This run uses the IHP SG13G2 PDK with a modified .lib file. The gates' delay, capacitance and power values were changed, so the results differ from those of the original IHP SG13G2. The other PDK files (.lef, .gds, wire RC) are unchanged.

<file path="config.mk">
export PLATFORM = ihp-sg13g2
export DESIGN_NAME = control_sequencer
export DESIGN_NICKNAME = d
export VERILOG_FILES = /design/src/rtl/cpu_pkg.sv /design/src/rtl/sel_encode.sv /design/src/rtl/control_sequencer.sv
export SDC_FILE = /design/constraint.sdc
export NUM_CORES = 1
export LEC_CHECK = 0
export BUFFER_PORTS_ARGS = -buffer_cell sg13g2_buf_4
export CAP_MARGIN = 20
export CORE_MARGIN = 24
export CORE_UTILIZATION = 40
export CTS_BUF_LIST = sg13g2_buf_8
export CTS_CLUSTER_DIAMETER = 40
export DETAILED_ROUTE_END_ITERATION = 10
export GPL_TIMING_DRIVEN = 0
export LIB_FILES = /design/modified/sg13g2_stdcell_typ_1p20V_25C.lib
export PLACE_DENSITY = 0.91
export SLEW_MARGIN = 40
export SYNTH_ARGS = -nofsm -noshare
export SYNTH_HDL_FRONTEND = slang
export SYNTH_HIERARCHICAL = 1
export SYNTH_SLANG_ARGS = --single-unit
export TNS_END_PERCENT = 1
</file>
<file path="constraint.sdc">
create_clock -name clk -period 2.5 [get_ports clk]
set_clock_uncertainty 0.15 [all_clocks]
set_input_delay 0.5 -clock clk [delete_from_list [all_inputs] [get_ports clk]]
set_output_delay 0.5 -clock clk [all_outputs]
set_load 0.01 [all_outputs]
</file>
<file path="src/rtl/cpu_pkg.sv">
// cpu_pkg
//   Shared definitions for the control sequencer: the state enum, the
//   instruction opcodes, the bit position of each ALU operation inside the
//   one-hot ALUControl word, and two helpers that classify an opcode and
//   build its ALUControl word.
package cpu_pkg;

    typedef enum logic [3:0] {
        IDLE,
        T0,
        T1,
        T2,
        T3,
        T4,
        T5,
        T6,
        HALTED
    } state_t;

    localparam logic [4:0] OP_AND  = 5'b00001;
    localparam logic [4:0] OP_OR   = 5'b00010;
    localparam logic [4:0] OP_ADD  = 5'b00011;
    localparam logic [4:0] OP_SUB  = 5'b00100;
    localparam logic [4:0] OP_SHR  = 5'b00101;
    localparam logic [4:0] OP_SHL  = 5'b00110;
    localparam logic [4:0] OP_ROR  = 5'b00111;
    localparam logic [4:0] OP_ROL  = 5'b01000;
    localparam logic [4:0] OP_NOT  = 5'b01001;
    localparam logic [4:0] OP_NEG  = 5'b01010;
    localparam logic [4:0] OP_MUL  = 5'b01011;
    localparam logic [4:0] OP_DIV  = 5'b01100;
    localparam logic [4:0] OP_NOP  = 5'b11000;
    localparam logic [4:0] OP_HALT = 5'b11001;

    localparam int ALU_W   = 12;
    localparam int ALU_AND = 0;
    localparam int ALU_OR  = 1;
    localparam int ALU_ADD = 2;
    localparam int ALU_SUB = 3;
    localparam int ALU_SHR = 4;
    localparam int ALU_SHL = 5;
    localparam int ALU_ROR = 6;
    localparam int ALU_ROL = 7;
    localparam int ALU_NEG = 8;
    localparam int ALU_MUL = 9;
    localparam int ALU_DIV = 10;
    localparam int ALU_NOT = 11;

    // Execution shape of an instruction after the common fetch.
    typedef enum logic [2:0] {
        C_BIN,      // Rb -> Y, Rc op Y -> Z, Zlo -> Ra
        C_UNARY,    // op Rb -> Z, Zlo -> Ra
        C_MULDIV,   // Ra -> Y, Rb op Y -> Z, Zlo -> LO, Zhi -> HI
        C_NOP,
        C_HALT,
        C_ILLEGAL
    } op_class_t;

    function automatic op_class_t classify(input logic [4:0] op);
        op_class_t c;
        case (op)
            OP_AND, OP_OR, OP_ADD, OP_SUB,
            OP_SHR, OP_SHL, OP_ROR, OP_ROL: c = C_BIN;
            OP_NOT, OP_NEG:                 c = C_UNARY;
            OP_MUL, OP_DIV:                 c = C_MULDIV;
            OP_NOP:                         c = C_NOP;
            OP_HALT:                        c = C_HALT;
            default:                        c = C_ILLEGAL;
        endcase
        return c;
    endfunction

    function automatic logic [ALU_W-1:0] alu_onehot(input logic [4:0] op);
        logic [ALU_W-1:0] r;
        r = '0;
        case (op)
            OP_AND:  r[ALU_AND] = 1'b1;
            OP_OR:   r[ALU_OR]  = 1'b1;
            OP_ADD:  r[ALU_ADD] = 1'b1;
            OP_SUB:  r[ALU_SUB] = 1'b1;
            OP_SHR:  r[ALU_SHR] = 1'b1;
            OP_SHL:  r[ALU_SHL] = 1'b1;
            OP_ROR:  r[ALU_ROR] = 1'b1;
            OP_ROL:  r[ALU_ROL] = 1'b1;
            OP_NOT:  r[ALU_NOT] = 1'b1;
            OP_NEG:  r[ALU_NEG] = 1'b1;
            OP_MUL:  r[ALU_MUL] = 1'b1;
            OP_DIV:  r[ALU_DIV] = 1'b1;
            default: r = '0;
        endcase
        return r;
    endfunction

endpackage

</file>
<file path="src/rtl/sel_encode.sv">
// sel_encode
//   Picks one of the three register fields of the instruction (Ra, Rb or Rc,
//   chosen by Gra/Grb/Grc in that priority) and turns it into a one-hot
//   register-file enable on Rin_vec and/or Rout_vec.
// Ports
//   Gra, Grb, Grc : field select (Ra / Rb / Rc)
//   Rin, Rout     : drive the decoded register onto Rin_vec / Rout_vec
//   ra, rb, rc    : register fields IR[26:23], IR[22:19], IR[18:15]
//   Rin_vec       : one-hot write enable, R0 = bit0 (zero when Rin=0)
//   Rout_vec      : one-hot read enable,  R0 = bit0 (zero when Rout=0)
module sel_encode (
    input  logic        Gra,
    input  logic        Grb,
    input  logic        Grc,
    input  logic        Rin,
    input  logic        Rout,
    input  logic [3:0]  ra,
    input  logic [3:0]  rb,
    input  logic [3:0]  rc,
    output logic [15:0] Rin_vec,
    output logic [15:0] Rout_vec
);

    logic [3:0]  sel;
    logic [15:0] dec;

    always_comb begin
        sel = '0;
        if (Gra)
            sel = ra;
        else if (Grb)
            sel = rb;
        else if (Grc)
            sel = rc;
        dec      = 16'd1 << sel;
        Rin_vec  = Rin  ? dec : '0;
        Rout_vec = Rout ? dec : '0;
    end

endmodule

</file>
<file path="src/rtl/control_sequencer.sv">
// control_sequencer
//   Hard-wired control unit. A single state register walks IDLE -> T0..T6
//   (one clk per T-state) and every strobe is decoded combinationally from
//   the current state and IR. T0..T2 fetch the instruction; T3 onwards
//   execute it according to its opcode class. HALT parks the unit in HALTED
//   until clr.
// Ports
//   clk        : system clock, rising edge
//   clr        : asynchronous active-high reset, forces IDLE
//   run        : allows a new fetch (IDLE->T0, or end of instruction->T0)
//   IR         : instruction; opcode [31:27], Ra [26:23], Rb [22:19], Rc [18:15]
//   PCout..HIin: datapath strobes, active high
//   ALUControl : one-hot ALU operation, nonzero only in the ALU state
//   Rin_vec    : one-hot register write enable
//   Rout_vec   : one-hot register read enable
//   halted     : high while parked after HALT
//   illegal    : one-cycle pulse in T3 for an unknown opcode
module control_sequencer
    import cpu_pkg::*;
(
    input  logic        clk,
    input  logic        clr,
    input  logic        run,
    input  logic [31:0] IR,
    output logic        PCout,
    output logic        MARin,
    output logic        IncPC,
    output logic        Zin,
    output logic        PCin,
    output logic        MDRRead,
    output logic        MDRin,
    output logic        MDRout,
    output logic        IRin,
    output logic        Yin,
    output logic        Zlowout,
    output logic        Zhighout,
    output logic        LOin,
    output logic        HIin,
    output logic [11:0] ALUControl,
    output logic [15:0] Rin_vec,
    output logic [15:0] Rout_vec,
    output logic        halted,
    output logic        illegal
);

    state_t    state, state_nx, wrap;
    op_class_t cls;
    logic      gra, grb, grc, rin, rout;
    logic      unused_ir;

    // IR[14:0] carries immediates the sequencer never looks at.
    assign unused_ir = ^IR[14:0];
    assign cls       = classify(IR[31:27]);
    assign wrap      = run ? T0 : IDLE;

    always_ff @(posedge clk or posedge clr) begin
        if (clr)
            state <= IDLE;
        else
            state <= state_nx;
    end

    // The opcode is only trusted from T3 on: IR is loaded by the IRin edge
    // that ends T2, so even NOP and unknown opcodes pass through T3 (with no
    // strobes, apart from the illegal pulse) before the sequencer returns.
    always_comb begin
        state_nx   = state;
        PCout      = 1'b0;
        MARin      = 1'b0;
        IncPC      = 1'b0;
        Zin        = 1'b0;
        PCin       = 1'b0;
        MDRRead    = 1'b0;
        MDRin      = 1'b0;
        MDRout     = 1'b0;
        IRin       = 1'b0;
        Yin        = 1'b0;
        Zlowout    = 1'b0;
        Zhighout   = 1'b0;
        LOin       = 1'b0;
        HIin       = 1'b0;
        ALUControl = '0;
        halted     = 1'b0;
        illegal    = 1'b0;
        gra        = 1'b0;
        grb        = 1'b0;
        grc        = 1'b0;
        rin        = 1'b0;
        rout       = 1'b0;

        case (state)
            IDLE: if (run) state_nx = T0;
            T0: begin
                PCout = 1'b1; MARin = 1'b1; IncPC = 1'b1; Zin = 1'b1;
                state_nx = T1;
            end
            T1: begin
                Zlowout = 1'b1; PCin = 1'b1; MDRRead = 1'b1; MDRin = 1'b1;
                state_nx = T2;
            end
            T2: begin
                MDRout = 1'b1; IRin = 1'b1;
                state_nx = T3;
            end
            T3: begin
                case (cls)
                    C_BIN: begin
                        grb = 1'b1; rout = 1'b1; Yin = 1'b1;
                        state_nx = T4;
                    end
                    C_UNARY: begin
                        grb = 1'b1; rout = 1'b1; Zin = 1'b1;
                        ALUControl = alu_onehot(IR[31:27]);
                        state_nx = T4;
                    end
                    C_MULDIV: begin
                        gra = 1'b1; rout = 1'b1; Yin = 1'b1;
                        state_nx = T4;
                    end
                    C_HALT:    state_nx = HALTED;
                    C_ILLEGAL: begin
                        illegal  = 1'b1;
                        state_nx = wrap;
                    end
                    default:   state_nx = wrap;
                endcase
            end
            T4: begin
                case (cls)
                    C_BIN: begin
                        grc = 1'b1; rout = 1'b1; Zin = 1'b1;
                        ALUControl = alu_onehot(IR[31:27]);
                        state_nx = T5;
                    end
                    C_UNARY: begin
                        Zlowout = 1'b1; gra = 1'b1; rin = 1'b1;
                        state_nx = wrap;
                    end
                    C_MULDIV: begin
                        grb = 1'b1; rout = 1'b1; Zin = 1'b1;
                        ALUControl = alu_onehot(IR[31:27]);
                        state_nx = T5;
                    end
                    default: state_nx = wrap;
                endcase
            end
            T5: begin
                case (cls)
                    C_BIN: begin
                        Zlowout = 1'b1; gra = 1'b1; rin = 1'b1;
                        state_nx = wrap;
                    end
                    C_MULDIV: begin
                        Zlowout = 1'b1; LOin = 1'b1;
                        state_nx = T6;
                    end
                    default: state_nx = wrap;
                endcase
            end
            T6: begin
                Zhighout = 1'b1; HIin = 1'b1;
                state_nx = wrap;
            end
            HALTED: begin
                halted   = 1'b1;
                state_nx = HALTED;
            end
            default: state_nx = IDLE;
        endcase
    end

    sel_encode u_sel (
        .Gra      (gra),
        .Grb      (grb),
        .Grc      (grc),
        .Rin      (rin),
        .Rout     (rout),
        .ra       (IR[26:23]),
        .rb       (IR[22:19]),
        .rc       (IR[18:15]),
        .Rin_vec  (Rin_vec),
        .Rout_vec (Rout_vec)
    );

endmodule

</file>
<file path="ihp-sg13g2_excerpts/config.mk">
# Excerpt of ihp-sg13g2/config.mk
# The design's config.mk overrides what is set with ?=.
export DONT_USE_CELLS += \
sg13g2_lgcp_1 \
sg13g2_sighold \
sg13g2_slgcp_1 \
sg13g2_dfrbp_2
export IO_PLACER_V ?= Metal2
export IO_PLACER_H ?= Metal3
export CORE_MARGIN ?= 17.5
export PLACE_DENSITY ?= 0.65
export MIN_ROUTING_LAYER    ?= Metal2
export MAX_ROUTING_LAYER    ?= Metal5
</file>
<file path="ihp-sg13g2_excerpts/tech.lef">
# Excerpt of ihp-sg13g2/lef/sg13g2_tech.lef
LAYER Metal1
  TYPE ROUTING ;
  DIRECTION HORIZONTAL ;
  PITCH 0.42 ;
  WIDTH 0.16 ;
END Metal1
LAYER Metal2
  TYPE ROUTING ;
  DIRECTION VERTICAL ;
  PITCH 0.48 ;
  WIDTH 0.20 ;
END Metal2
LAYER Metal3
  TYPE ROUTING ;
  DIRECTION HORIZONTAL ;
  PITCH 0.42 ;
  WIDTH 0.20 ;
END Metal3
LAYER Metal4
  TYPE ROUTING ;
  DIRECTION VERTICAL ;
  PITCH 0.48 ;
  WIDTH 0.20 ;
END Metal4
LAYER Metal5
  TYPE ROUTING ;
  DIRECTION HORIZONTAL ;
  PITCH 0.42 ;
  WIDTH 0.20 ;
END Metal5
# Excerpt of ihp-sg13g2/lef/sg13g2_stdcell.lef
SITE CoreSite
  CLASS CORE ;
  SIZE 0.48 BY 3.78 ;
END CoreSite
</file>
<file path="ihp-sg13g2_excerpts/setRC.tcl">
# Excerpt of ihp-sg13g2/setRC.tcl
# kohm/um and pF/um, for estimates until the routed wires are extracted.
set_layer_rc -layer Metal2 -resistance 2.53519E-03 -capacitance 1.69121E-04
set_layer_rc -layer Metal3 -resistance 1.54329E-03 -capacitance 1.82832E-04
set_layer_rc -layer Metal4 -resistance 6.31424E-04 -capacitance 1.66454E-04
set_layer_rc -layer Metal5 -resistance 6.84051E-04 -capacitance 8.57431E-05
set_wire_rc -signal -resistance 2.07259E-03 -capacitance 1.73072E-04
set_wire_rc -clock -resistance 2.48603E-03 -capacitance 1.44812E-04
</file>
<file path="ihp-sg13g2_excerpts/modified/cells.lib">
/* modified .lib (not the original values) */
/* Excerpt of the modified library that the flow read. Cells: for some kinds of gate, the type with
   the most total area after synthesis of the first run. It also covers part of the worst setup path
   after layout of the first run. Some of that path's arcs have their delay table, with only the
   index points near the path's slews and loads. Where several tables fit an arc's edges, the
   slowest sets its delay; tables that set no delay on this path are left out. The other tables are
   samples, cut to their first index points. Other cells, attributes and tables are omitted. */
/* /design/modified/sg13g2_stdcell_typ_1p20V_25C.lib (modified) */
library (sg13g2_stdcell_typ_1p20V_25C) {
  delay_model : table_lookup;
  capacitive_load_unit (1,pf);
  leakage_power_unit : "1pW";
  time_unit : "1ns";
  voltage_unit : "1V";
  input_threshold_pct_fall : 50;
  input_threshold_pct_rise : 50;
  nom_voltage : 1.2;
  output_threshold_pct_fall : 50;
  output_threshold_pct_rise : 50;
  slew_lower_threshold_pct_fall : 20;
  slew_lower_threshold_pct_rise : 20;
  slew_upper_threshold_pct_fall : 80;
  slew_upper_threshold_pct_rise : 80;
  power_lut_template (POWER_7x7ds1) {
    variable_1 : input_transition_time;
    variable_2 : total_output_net_capacitance;
  }
  lu_table_template (TIMING_DELAY_7x7ds1) {
    variable_1 : input_net_transition;
    variable_2 : total_output_net_capacitance;
  }
  power_lut_template (passive_POWER_7x1ds1) {
    variable_1 : input_transition_time;
  }
  cell (sg13g2_a21o_1) {
    area : 12.7008;
    pin (X) {
      direction : "output";
      function : "((A1*A2)+B1)";
      max_capacitance : 0.3;
      timing () {
        related_pin : "B1";
        timing_sense : positive_unate;
        timing_type : combinational;
        when : "(A1 * !A2)";
        cell_fall (TIMING_DELAY_7x7ds1) {
          index_1 ("0.0966, 0.174");
          index_2 ("0.001, 0.0234");
          values ( \
            "0.136031, 0.208164", \
            "0.162235, 0.236055" \
          );
        }
      }
    }
    pin (A1) {
      direction : "input";
      capacitance : 0.0026904;
    }
    pin (A2) {
      direction : "input";
      capacitance : 0.00277927;
    }
    pin (B1) {
      direction : "input";
      capacitance : 0.00260531;
    }
  }
  cell (sg13g2_a21oi_1) {
    area : 9.072;
    cell_leakage_power : 124.78;
    pin (Y) {
      direction : "output";
      function : "!((A1*A2)+B1)";
      max_capacitance : 0.3;
    }
    pin (A1) {
      direction : "input";
      capacitance : 0.00298378;
    }
    pin (A2) {
      direction : "input";
      capacitance : 0.003019;
    }
    pin (B1) {
      direction : "input";
      capacitance : 0.00284951;
    }
  }
  cell (sg13g2_and2_1) {
    area : 9.072;
    cell_leakage_power : 217.424;
    pin (X) {
      direction : "output";
      function : "(A*B)";
      max_capacitance : 0.3;
      timing () {
        related_pin : "A";
        timing_sense : positive_unate;
        timing_type : combinational;
        cell_rise (TIMING_DELAY_7x7ds1) {
          index_1 ("0.0186, 0.0966, 0.174");
          index_2 ("0.001, 0.0234");
          values ( \
            "0.0437563, 0.0891541", \
            "0.0650016, 0.111042", \
            "0.0789433, 0.125529" \
          );
        }
      }
    }
    pin (A) {
      direction : "input";
      capacitance : 0.00221203;
    }
    pin (B) {
      direction : "input";
      capacitance : 0.00220642;
    }
  }
  cell (sg13g2_buf_4) {
    area : 14.5152;
    pin (X) {
      direction : "output";
      function : "A";
      max_capacitance : 1.2;
      timing () {
        related_pin : "A";
        timing_sense : positive_unate;
        timing_type : combinational;
        cell_rise (TIMING_DELAY_7x7ds1) {
          index_1 ("0.0186, 0.0966, 0.174");
          index_2 ("0.001, 0.0936");
          values ( \
            "0.0545643, 0.112783", \
            "0.0866727, 0.145803", \
            "0.109393, 0.170427" \
          );
        }
      }
    }
    pin (A) {
      direction : "input";
      capacitance : 0.00355406;
    }
  }
  cell (sg13g2_buf_8) {
    area : 23.5872;
    cell_leakage_power : 838.155;
    pin (X) {
      direction : "output";
      function : "A";
      max_capacitance : 2.4;
    }
    pin (A) {
      direction : "input";
      capacitance : 0.00822315;
    }
  }
  cell (sg13g2_dfrbpq_1) {
    area : 48.9888;
    cell_leakage_power : 581.988;
    pin (Q) {
      direction : "output";
      function : "IQ";
      max_capacitance : 0.3;
      timing () {
        related_pin : "CLK";
        timing_sense : non_unate;
        timing_type : rising_edge;
        cell_rise (TIMING_DELAY_7x7ds1) {
          index_1 ("0.0186, 0.0966");
          index_2 ("0.001, 0.0234");
          values ( \
            "0.121923, 0.172814", \
            "0.151229, 0.202568" \
          );
        }
      }
    }
    pin (CLK) {
      direction : "input";
      capacitance : 0.00249271;
      internal_power () {
        rise_power (passive_POWER_7x1ds1) {
          index_1 ("0.0186, 0.0966");
          values ( \
            "0.0174539, 0.0168436" \
          );
        }
      }
    }
    pin (D) {
      direction : "input";
      capacitance : 0.00127766;
    }
    pin (RESET_B) {
      direction : "input";
      capacitance : 0.00457799;
    }
    ff (IQ,IQN) {
      clear : "RESET_B'";
      clocked_on : "CLK";
      next_state : "D";
    }
  }
  cell (sg13g2_inv_1) {
    area : 5.4432;
    cell_leakage_power : 116.556;
    pin (Y) {
      direction : "output";
      function : "!(A)";
      max_capacitance : 0.3;
      timing () {
        related_pin : "A";
        timing_sense : negative_unate;
        timing_type : combinational;
        cell_rise (TIMING_DELAY_7x7ds1) {
          index_1 ("0.0186, 0.0966, 0.174");
          index_2 ("0.001, 0.0234");
          values ( \
            "0.0170687, 0.0704644", \
            "0.0330617, 0.105725", \
            "0.0410512, 0.133655" \
          );
        }
      }
    }
    pin (A) {
      direction : "input";
      capacitance : 0.00237998;
    }
  }
  cell (sg13g2_mux2_1) {
    area : 18.144;
    cell_leakage_power : 527.165;
    pin (X) {
      direction : "output";
      function : "(!S*A0)+(S*A1)";
      max_capacitance : 0.3;
      timing () {
        related_pin : "A0";
        timing_sense : positive_unate;
        timing_type : combinational;
        cell_rise (TIMING_DELAY_7x7ds1) {
          index_1 ("0.0186, 0.0966");
          index_2 ("0.001, 0.0234, 0.039");
          values ( \
            "0.0692086, 0.131073, 0.169959", \
            "0.100319, 0.162475, 0.201445" \
          );
        }
      }
    }
    pin (A0) {
      direction : "input";
      capacitance : 0.00272494;
    }
    pin (A1) {
      direction : "input";
      capacitance : 0.00282692;
    }
    pin (S) {
      direction : "input";
      capacitance : 0.0049493;
    }
  }
  cell (sg13g2_nand2_1) {
    area : 7.2576;
    cell_leakage_power : 160.866;
    pin (Y) {
      direction : "output";
      function : "!(A*B)";
      max_capacitance : 0.3;
      internal_power () {
        related_pin : "B";
        rise_power (POWER_7x7ds1) {
          index_1 ("0.0186, 0.0966");
          index_2 ("0.001, 0.0234, 0.039");
          values ( \
            "0.00222505, 0.00239335, 0.00236519", \
            "0.00205104, 0.00223807, 0.002244" \
          );
        }
      }
    }
    pin (A) {
      direction : "input";
      capacitance : 0.00317452;
    }
    pin (B) {
      direction : "input";
      capacitance : 0.00327593;
    }
  }
  cell (sg13g2_nand2b_1) {
    area : 9.072;
    pin (Y) {
      direction : "output";
      function : "!(!A_N*B)";
      max_capacitance : 0.3;
      timing () {
        related_pin : "A_N";
        timing_sense : positive_unate;
        timing_type : combinational;
        cell_fall (TIMING_DELAY_7x7ds1) {
          index_1 ("0.0186, 0.0966");
          index_2 ("0.001, 0.0234");
          values ( \
            "0.0563853, 0.142817", \
            "0.0853723, 0.172338" \
          );
        }
      }
    }
    pin (A_N) {
      direction : "input";
      capacitance : 0.0024664;
    }
    pin (B) {
      direction : "input";
      capacitance : 0.00332791;
    }
  }
  cell (sg13g2_nand3_1) {
    area : 9.072;
    pin (Y) {
      direction : "output";
      function : "!(A*B*C)";
      max_capacitance : 0.3;
      timing () {
        related_pin : "A";
        timing_sense : negative_unate;
        timing_type : combinational;
        cell_rise (TIMING_DELAY_7x7ds1) {
          index_1 ("0.0186, 0.0966");
          index_2 ("0.001, 0.0234");
          values ( \
            "0.0230567, 0.0804485", \
            "0.0443648, 0.119131" \
          );
        }
      }
    }
    pin (A) {
      direction : "input";
      capacitance : 0.00316775;
    }
    pin (B) {
      direction : "input";
      capacitance : 0.00331044;
    }
    pin (C) {
      direction : "input";
      capacitance : 0.00327709;
    }
  }
  cell (sg13g2_nor3_1) {
    area : 9.072;
    cell_leakage_power : 111.248;
    pin (Y) {
      direction : "output";
      function : "!(A+B+C)";
      max_capacitance : 0.3;
      internal_power () {
        related_pin : "C";
        rise_power (POWER_7x7ds1) {
          index_1 ("0.0186, 0.0966, 0.174");
          index_2 ("0.001, 0.0234, 0.039");
          values ( \
            "0.00474049, 0.00526194, 0.00525167", \
            "0.00452506, 0.00491958, 0.00494364", \
            "0.00471299, 0.00483058, 0.00485558" \
          );
        }
      }
    }
    pin (A) {
      direction : "input";
      capacitance : 0.00298087;
    }
    pin (B) {
      direction : "input";
      capacitance : 0.00299204;
    }
    pin (C) {
      direction : "input";
      capacitance : 0.00286977;
    }
  }
  cell (sg13g2_nor3_2) {
    area : 16.3296;
    pin (Y) {
      direction : "output";
      function : "!(A+B+C)";
      max_capacitance : 0.6;
      timing () {
        related_pin : "B";
        timing_sense : negative_unate;
        timing_type : combinational;
        cell_rise (TIMING_DELAY_7x7ds1) {
          index_1 ("0.0186, 0.0966");
          index_2 ("0.001, 0.0468");
          values ( \
            "0.0731082, 0.304416", \
            "0.100845, 0.337291" \
          );
        }
      }
    }
    pin (A) {
      direction : "input";
      capacitance : 0.00570209;
    }
    pin (B) {
      direction : "input";
      capacitance : 0.00569428;
    }
    pin (C) {
      direction : "input";
      capacitance : 0.00551613;
    }
  }
  cell (sg13g2_o21ai_1) {
    area : 9.072;
    cell_leakage_power : 145.636;
    pin (Y) {
      direction : "output";
      function : "!((A1+A2)*B1)";
      max_capacitance : 0.3;
      timing () {
        related_pin : "A1";
        timing_sense : negative_unate;
        timing_type : combinational;
        cell_rise (TIMING_DELAY_7x7ds1) {
          index_1 ("0.0186, 0.0966");
          index_2 ("0.001, 0.0234, 0.039");
          values ( \
            "0.0701836, 0.234808, 0.347533", \
            "0.100116, 0.268834, 0.381856" \
          );
        }
      }
    }
    pin (A1) {
      direction : "input";
      capacitance : 0.00354013;
    }
    pin (A2) {
      direction : "input";
      capacitance : 0.00350763;
    }
    pin (B1) {
      direction : "input";
      capacitance : 0.00337011;
    }
  }
  cell (sg13g2_or2_1) {
    area : 9.072;
    cell_leakage_power : 222.896;
    pin (X) {
      direction : "output";
      function : "(A+B)";
      max_capacitance : 0.3;
      timing () {
        related_pin : "A";
        timing_sense : positive_unate;
        timing_type : combinational;
        cell_rise (TIMING_DELAY_7x7ds1) {
          index_1 ("0.0186, 0.0966");
          index_2 ("0.001, 0.0234");
          values ( \
            "0.052421, 0.113777", \
            "0.0869833, 0.148826" \
          );
        }
      }
    }
    pin (A) {
      direction : "input";
      capacitance : 0.00187625;
    }
    pin (B) {
      direction : "input";
      capacitance : 0.00174581;
    }
  }
}
</file>
The following results are with the modified .lib, not the original.
# Cells and area after synthesis of the first run, for the excerpt's cell types
# synth_cell_usage
cell_type,count,total_area_um2
nor3_1,27,244.9
dfrbpq_1,4,196.0
nand2_1,17,123.4
nand2b_1,11,99.8
buf_8,4,94.3
o21ai_1,10,90.7
a21oi_1,9,81.6
a21o_1,6,76.2
nand3_1,8,72.6
and2_1,6,54.4
or2_1,5,45.4
inv_1,8,43.5
mux2_1,1,18.1
other types (13),74,696.6
all cells,190,1937.6

# Slew, load and delay along the final worst setup path of the first run
# With extracted wires. A load is pins plus wire; the timer also models wire resistance, so a delay can differ from the table's value at that load.
# layout_launch
kind,input to output
port_arrival_ns,0.5000
# layout_path_arcs
cell_type,arc,edges,wire_delay_in_ns,input_slew_ns,load_pF,arc_delay_ns,t_out_ns
buf_4,A -> X,fall -> fall,0.0001,0.0002,0.0233,0.0531,0.5532
buf_8,A -> X,fall -> fall,0.0002,0.0238,0.0278,0.0576,0.6110
a21o_1,A1 -> X,fall -> fall,0.0003,0.0196,0.0059,0.1181,0.7294
a221oi_1,B1 -> Y,fall -> rise,0.0000,0.0385,0.0038,0.1414,0.8709
buf_2,A -> X,rise -> rise,0.0000,0.1284,0.0231,0.1061,0.9770
nand3_1,C -> Y,rise -> fall,0.0004,0.0458,0.0073,0.0943,1.0716
a21o_1,B1 -> X,fall -> fall,0.0001,0.1014,0.0133,0.1772,1.2489
nand3_1,A -> Y,fall -> rise,0.0001,0.0636,0.0092,0.0598,1.3088
buf_4,A -> X,rise -> rise,0.0002,0.0617,0.0388,0.0960,1.4050
buf_8,A -> X,rise -> rise,0.0006,0.0420,0.0165,0.0564,1.4620
nor2b_2,B_N -> Y,rise -> rise,0.0002,0.0174,0.0229,0.1611,1.6233
a21oi_2,B1 -> Y,rise -> fall,0.0004,0.1225,0.0183,0.0845,1.7082
buf_8,A -> X,fall -> fall,0.0004,0.0851,0.0417,0.0839,1.7924
nand2b_1,A_N -> Y,fall -> fall,0.0008,0.0246,0.0063,0.0790,1.8722
buf_4,A -> X,fall -> fall,0.0001,0.0445,0.0311,0.0736,1.9459
nor3_2,B -> Y,fall -> rise,0.0006,0.0291,0.0077,0.1109,2.0574
buf_4,A -> X,rise -> rise,0.0001,0.0964,0.0129,0.0941,2.1516
# layout_path_end
arrival_ns,2.1518
required_time_ns,1.8500
slack_ns,-0.3018

The following results are with the modified .lib, not the original.
==> results of run 1 <==
how the worst max path moves through the flow:
| stage | start | to | slack (ns) | depth (start not counted) |
|---|---|---|---|---|
| floorplan | IR[27] | Rin_vec[12] | -0.03 | 10 |
| global placement | IR[28] | Rout_vec[15] | -0.37 | 12 |
| detailed placement | IR[28] | Rin_vec[11] | -0.64 | 14 |
| CTS | IR[27] | Zin | -0.08 | 26 |
| global route | IR[27] | Rin_vec[12] | -0.36 | 18 |
| finish | IR[28] | Rin_vec[12] | -0.30 | 17 |
layout make-up:
type	count	area (um^2)	share of cell area
Inverter	8	43.5	0.0102
Buffer	17	216	0.0506
Multi-Input combinational cell	160	1790	0.420
Timing Repair Buffer	161	1950	0.457
Clock buffer	3	70.8	0.0166
Sequential cell	4	196	0.0459
kinds of logic after synthesis:
logic type      synth area share
mux                      0.00936
simple gates               0.568
flops                      0.101
buf+inv                    0.125
compound gates             0.196
stage by stage:
stage                     worst slack, ns  instances  utilization  hold WS (ns)
after floorplan                   -0.0311        190            -         0.137
after global placement             -0.374        266        0.682         0.192
after detailed placement           -0.638        275        0.697         0.198
after CTS                         -0.0795        330        0.882         0.201
after global routing               -0.362        353        0.954         0.256
final                              -0.302        353        0.954         0.244
where the power goes:
part	internal (mW)	switching [mW]
clock network	0.174	0.0204
registers	0.184	0.0182
logic	0.438	0.294
total	0.796	0.332
what timing repair did:
| item | CTS | global route |
|---|---|---|
| setup buffers | 53 | 26 |
| pin swaps | 24 | 23 |
| gates resized for setup | 54 | 28 |
| endpoints found under the setup margin | 32 | 33 |
| cloned | 0 | 0 |
cells in the final DEF (no fill, tap or decap), types with 2 or more instances in the layout:
master	Yosys	final
a21o_1	6	6
a21oi_1	9	3
a21oi_2	2	8
a221oi_1	3	3
a22oi_1	4	4
and2_1	6	5
and3_1	2	2
buf_1	12	64
buf_16	0	2
buf_2	2	18
buf_4	0	85
buf_8	4	12
dfrbpq_1	4	4
inv_1	8	8
nand2_1	17	13
nand2_2	0	4
nand2b_1	11	8
nand2b_2	0	3
nand3_1	8	8
nand3b_1	5	5
nor2_1	24	15
nor2_2	0	9
nor2b_1	6	2
nor2b_2	0	4
nor3_1	27	5
nor3_2	0	22
nor4_1	11	9
nor4_2	0	2
o21ai_1	10	10
or2_1	5	5
worst max-delay path, delay by kind of cell:
kind,cells,cell delay (ns)
buffers and inverters,8,0.62
AOI/OAI and AO/OA,4,0.52
and+or+nand+nor,5,0.50
per-layer routing:
layer / track usage / routed length (um) / vias up
Metal4: 0.0239 / 2710 / 15
Metal2: 0.271 / 5310 / 1153
Metal3: 0.138 / 5180 / 366
Metal5: 0 / 47 / -
Metal1: - / - / 991
==> flow_metrics.tcl, run 1 <==
set metrics [dict create \
    status "complete, but fails checks" \
    violations "negative setup slack" \
    hold_path_end "state[0]" \
    antenna_found_initial 0 \
    syn-cell-area_um2 1940 \
    synth_top_area_share 0.126 \
    ff2ff_setup_slack_ns 1.09 \
    place_congestion 0.571 \
    port_buffers 76 \
    hold_path_startpoint "state[2]" \
    cp_common_cell "buf_4" \
    drt_pre_antenna_iters 5 \
    area_delta_synth_final_pct 120 \
    design_area_um2 4270 \
    worst_slack_ns -0.302 \
    grt.total_usage 0.103 \
    gr-total-overflow 0 \
    grt_pass1_vias 2115 \
    setup_viol 33 \
    cp_max_fo 8 \
    cp_cell_sequence "buf_4, buf_8, a21o_1, a221oi_1, buf_2, nand3_1, a21o_1, nand3_1, buf_4, buf_8, nor2b_2, a21oi_2, buf_8, nand2b_1, buf_4, nor3_2, buf_4" \
    totalPowerFinal_mw 1.13 \
    top_register "state" \
    antenna_left 0 \
    n_fill_cell 81 \
    synth.area.top_cells "nor3_1, dfrbpq_1, nor2_1" \
    initialDrtViolationCount 400 \
    syn-instance-count 190 \
    cts_buffer_depth 2 \
    initial_core_util 0.433 \
    largest_register_ffs 4 \
    ios 95 \
    drive_gt1_frac 0.487 \
    cts_root_buf "buf_8" \
    clock_latency_ns 0.09 \
    worstPathArrival_ns 2.15 \
    ys_seq_elements 4 \
    reg_top3 "state (4)" \
    r2r-end "state[0]" \
    n_tap_cell 0 \
    period_needed_ns 2.80 \
    reg2regPathDepth 5 \
    yosysWarnings 4 \
    worstReg2RegStart "state[0]" \
    cp-end-kind "output pin" \
    slowest_delay_ns 0.18 \
    std_cell_rows 17 \
    ys_types 26 \
    clk_pin_slew_ns 0.01 \
    power_density_nw_per_um2 264 \
    post_dp_cell_area_um2 3120 \
    maxCapViolations 0 \
    p_leak_nw 97.2 \
    fin_setup_tns_ns -8.01 \
    ys_seq_area_frac 0.101 \
    core_um2 4470 \
    diodes 0 \
    cts_inserted_buffers 3 \
    relSlewSlack 0.859 \
    post_synth.cell_area_avg_um2 10.2 \
    grt_max_degree 9 \
    holdBufCountCts 0 \
    worstMarginPinSlew_ns 0.353 \
    critPathSlowestCell "a21o_1" \
    routedWlPerCell_um 37.5 \
    vias_per_cell 7.15 \
    fmax_mhz 357 \
    hold_viol_final 0 \
    clkSinkCount 4 \
    ys.flop_type "dfrbpq_1" \
    drv_slew 0 \
    critical_path_class "in -> out" \
    route.detailed.drc 0 \
    synth_most_common_cell "nor3_1" \
    yosys.area.top_type "nor3_1" \
    drv_fanout 0 \
    die_x_um 118 \
    vias 2525 \
    h-tree-depth 1 \
    critPathLaunchType "primary input" \
    cts_tree "built" \
    hpwlAfterDp_um 6060 \
    finalCritPeriodShare 1.12 \
    die_area_um2 13800 \
    crit_required_ns 1.85 \
    wl_um 13200 \
    synth_nets 225 \
    holdPathStages 1 \
    ir_worst_vdd_mv 1.62 \
    grt_setup_unrepaired "true" \
    die_h_um 118 \
    hold_class "reg -> reg" \
    yosys-top-cells-count "nor3_1, nor2_1, nand2_1, buf_1" \
    nNetsFinal 390 \
    grt_pass1_wl_um 16000 \
]
Note: power is estimated with default switching activity, not from simulation.
==> run 2: changes to the inputs <==
--- a/config.mk
+++ b/config.mk
@@ -7,14 +7,13 @@
 export LEC_CHECK = 0
 export BUFFER_PORTS_ARGS = -buffer_cell sg13g2_buf_4
 export CAP_MARGIN = 20
-export CORE_MARGIN = 24
-export CORE_UTILIZATION = 40
+export CORE_UTILIZATION = 44
 export CTS_BUF_LIST = sg13g2_buf_8
 export CTS_CLUSTER_DIAMETER = 40
 export DETAILED_ROUTE_END_ITERATION = 10
 export GPL_TIMING_DRIVEN = 0
 export LIB_FILES = /design/modified/sg13g2_stdcell_typ_1p20V_25C.lib
-export PLACE_DENSITY = 0.91
+export PLACE_DENSITY = 0.94
 export SLEW_MARGIN = 40
 export SYNTH_ARGS = -nofsm -noshare
 export SYNTH_HDL_FRONTEND = slang
==> constraint.sdc (replaced) <==
create_clock -name clk -period 3 [get_ports clk]
set_clock_uncertainty 0.15 [all_clocks]
set_input_delay 0.6 -clock clk [delete_from_list [all_inputs] [get_ports clk]]
set_output_delay 0.6 -clock clk [all_outputs]
set_load 0.01 [all_outputs]
The following results are with the modified .lib, not the original.
==> run 2 against run 1 <==
Effect of this change:
- the flow still finishes with violations (negative setup slack)
- sequential share of layout area is 0.51 points higher
- non-clock buffer count is 40 lower
- sequential power is 16% lower
- global-route usage is 0.20 points higher
- setup slack better by 0.16 ns
- flip-flop and latch count stayed put
- hold slack better by 0.015 ns
- utilization is 4.5 points lower
- first-iteration DRC count is 25% lower
- cell count is 11% lower
- routed wire length is 22% lower
- via count is 12% lower
- critical path type unchanged
==> flow_metrics.tcl, run 2 (synthesis gave the netlist of run 1 again) <==
set metrics [dict create \
    status "complete, but fails checks" \
    violations "negative setup slack" \
    gr-total-overflow 0 \
    critPathLaunchType "primary input" \
    vias_per_cell 7.09 \
    fmax_mhz 319 \
    drv_slew 0 \
    switching_share 0.288 \
    hold_viol_final 0 \
    drive_gt1_frac 0.460 \
    pre_cts_slack_ns -0.310 \
    grt.total_usage 0.105 \
    wl_metal3_um 3890 \
    critical_path_class "in -> out" \
    p_sw_uw 252 \
    multi_input_area_um2 1710 \
    drt_pre_antenna_iters 4 \
    p_int_uw 623 \
    die_x_um 101 \
    p_leak_nw 91.7 \
    clk_pin_slew_ns 0.02 \
    hold_slack_ns 0.260 \
    cp_max_fo 8 \
    relSlewSlack 0.785 \
    grt_max_degree 9 \
    initial_core_util 0.459 \
    nNetsFinal 350 \
    core_um2 4230 \
    worst_slack_ns -0.138 \
    die_h_um 101 \
    antenna_left 0 \
    pwr-share-clk 0.189 \
    h-tree-depth 1 \
    diodes 0 \
    drv_fanout 0 \
    area_delta_synth_final_pct 98.2 \
    cts_root_buf "buf_8" \
    crit_required_ns 2.25 \
    vias 2219 \
    largest_register_ffs 4 \
    worstMarginPinSlew_ns 0.539 \
    clock_latency_ns 0.09 \
    cts_buffer_depth 2 \
    initialDrtViolationCount 301 \
    worstPathArrival_ns 2.39 \
    grt_setup_unrepaired "true" \
    cts_inserted_buffers 3 \
    wl_metal4_um 1710 \
    hpwlAfterDp_um 5570 \
    final_cell_mix "buf_4, buf_1, nor3_2, nor2_1, nand2_1" \
    clkSinkCount 4 \
    route.detailed.drc 0 \
    top_register "state" \
    die_area_um2 10300 \
    grt_pass1_vias 1811 \
    finalCritPeriodShare 1.05 \
    hold_class "reg -> reg" \
    std_cell_rows 17 \
    maxCapViolations 0 \
    grt_pass1_wl_um 12400 \
    cp-end-kind "output pin" \
    highest_layer "Metal5" \
    power_density_nw_per_um2 228 \
    totalPowerFinal_uw 875 \
    port_buffers 76 \
    antenna_found_initial 0 \
    share_comb_of_total_power 0.617 \
    ios 95 \
    ir_worst_vdd_mv 1.95 \
    n_fill_cell 132 \
    seqPwrFrac 0.194 \
    place_congestion 0.559 \
    cts_tree "built" \
    period_needed_ns 3.14 \
    wl_um 10300 \
    drt-metal2-wl_um 4650 \
    reg_top3 "state (4)" \
    setup_viol 22 \
    routedWlPerCell_um 32.9 \
    instances_no_fill 313 \
    final_common_cell "buf_4" \
    regArea_um2 196 \
    n_tap_cell 0 \
    post-place-cells 275 \
]
-- run 2: layer usage --
metal,up-vias,global-route usage
Metal3,273,0.142
Metal1,917,-
Metal4,16,0.00473
Metal2,1013,0.298
Metal5,-,0
-- run 2: worst max-delay path: stages --
cell and delay (ns):
buf_8 0.04, buf_8 0.06, nor2b_2 0.13, buf_1 0.08, a22oi_1 0.15, or2_1 0.18, a221oi_1 0.46, o21ai_1 0.38
nor3_2 0.21, buf_4 0.11
-- run 2: area by class of cell --
type / count / area share
repair buffers: 121 / 0.418
clock buffers: 3 / 0.0184
multi-input cells: 160 / 0.445
inverters: 8 / 0.0113
flip-flops and latches: 4 / 0.0510
plain buffers: 17 / 0.0562
-- run 2: power by group through the flow --
stage | clock [mW] | combinational, mW | sequential, mW
global placement | 0 | 0.407 | 0.167
CTS | 0.165 | 0.462 | 0.167
floorplan | 0 | 0.211 | 0.162
global route | 0.170 | 0.561 | 0.170
finish | 0.165 | 0.540 | 0.170
detailed placement | 0 | 0.428 | 0.167
-- run 2: repair_timing --
| item | in CTS | in global routing |
|---|---|---|
| resized for setup | 17 | 47 |
| pin swaps | 7 | 20 |
| setup endpoints to repair | 32 | 32 |
| setup buffers | 27 | 11 |
| endpoints found under the hold margin | 0 | 0 |
| hold buffers | 0 | 0 |
-- run 2: final timing paths --
kind	slack, ns	depth (start not counted)	from	to
hold / removal	0.26	3	state[3]	state[2]
hold reg to reg	0.26	3	state[3]	state[2]
setup reg to reg	1.69	5	state[0]	state[0]
min in group asynchronous	0.56	2	clr	state[1]
setup / recovery	-0.14	10	IR[27]	Rout_vec[2]
max in group asynchronous	2.12	2	clr	state[3]
-- run 2: metrics by stage --
step / instance area (um^2) / util / setup TNS [ns]
after floorplan: 1940 / - / 0
after global placement: 3040 / 0.720 / -0.272
after detailed placement: 3110 / 0.735 / -6.78
after CTS: 3490 / 0.827 / -0.0681
after global routing: 3840 / 0.909 / -4.21
final: 3840 / 0.909 / -0.984
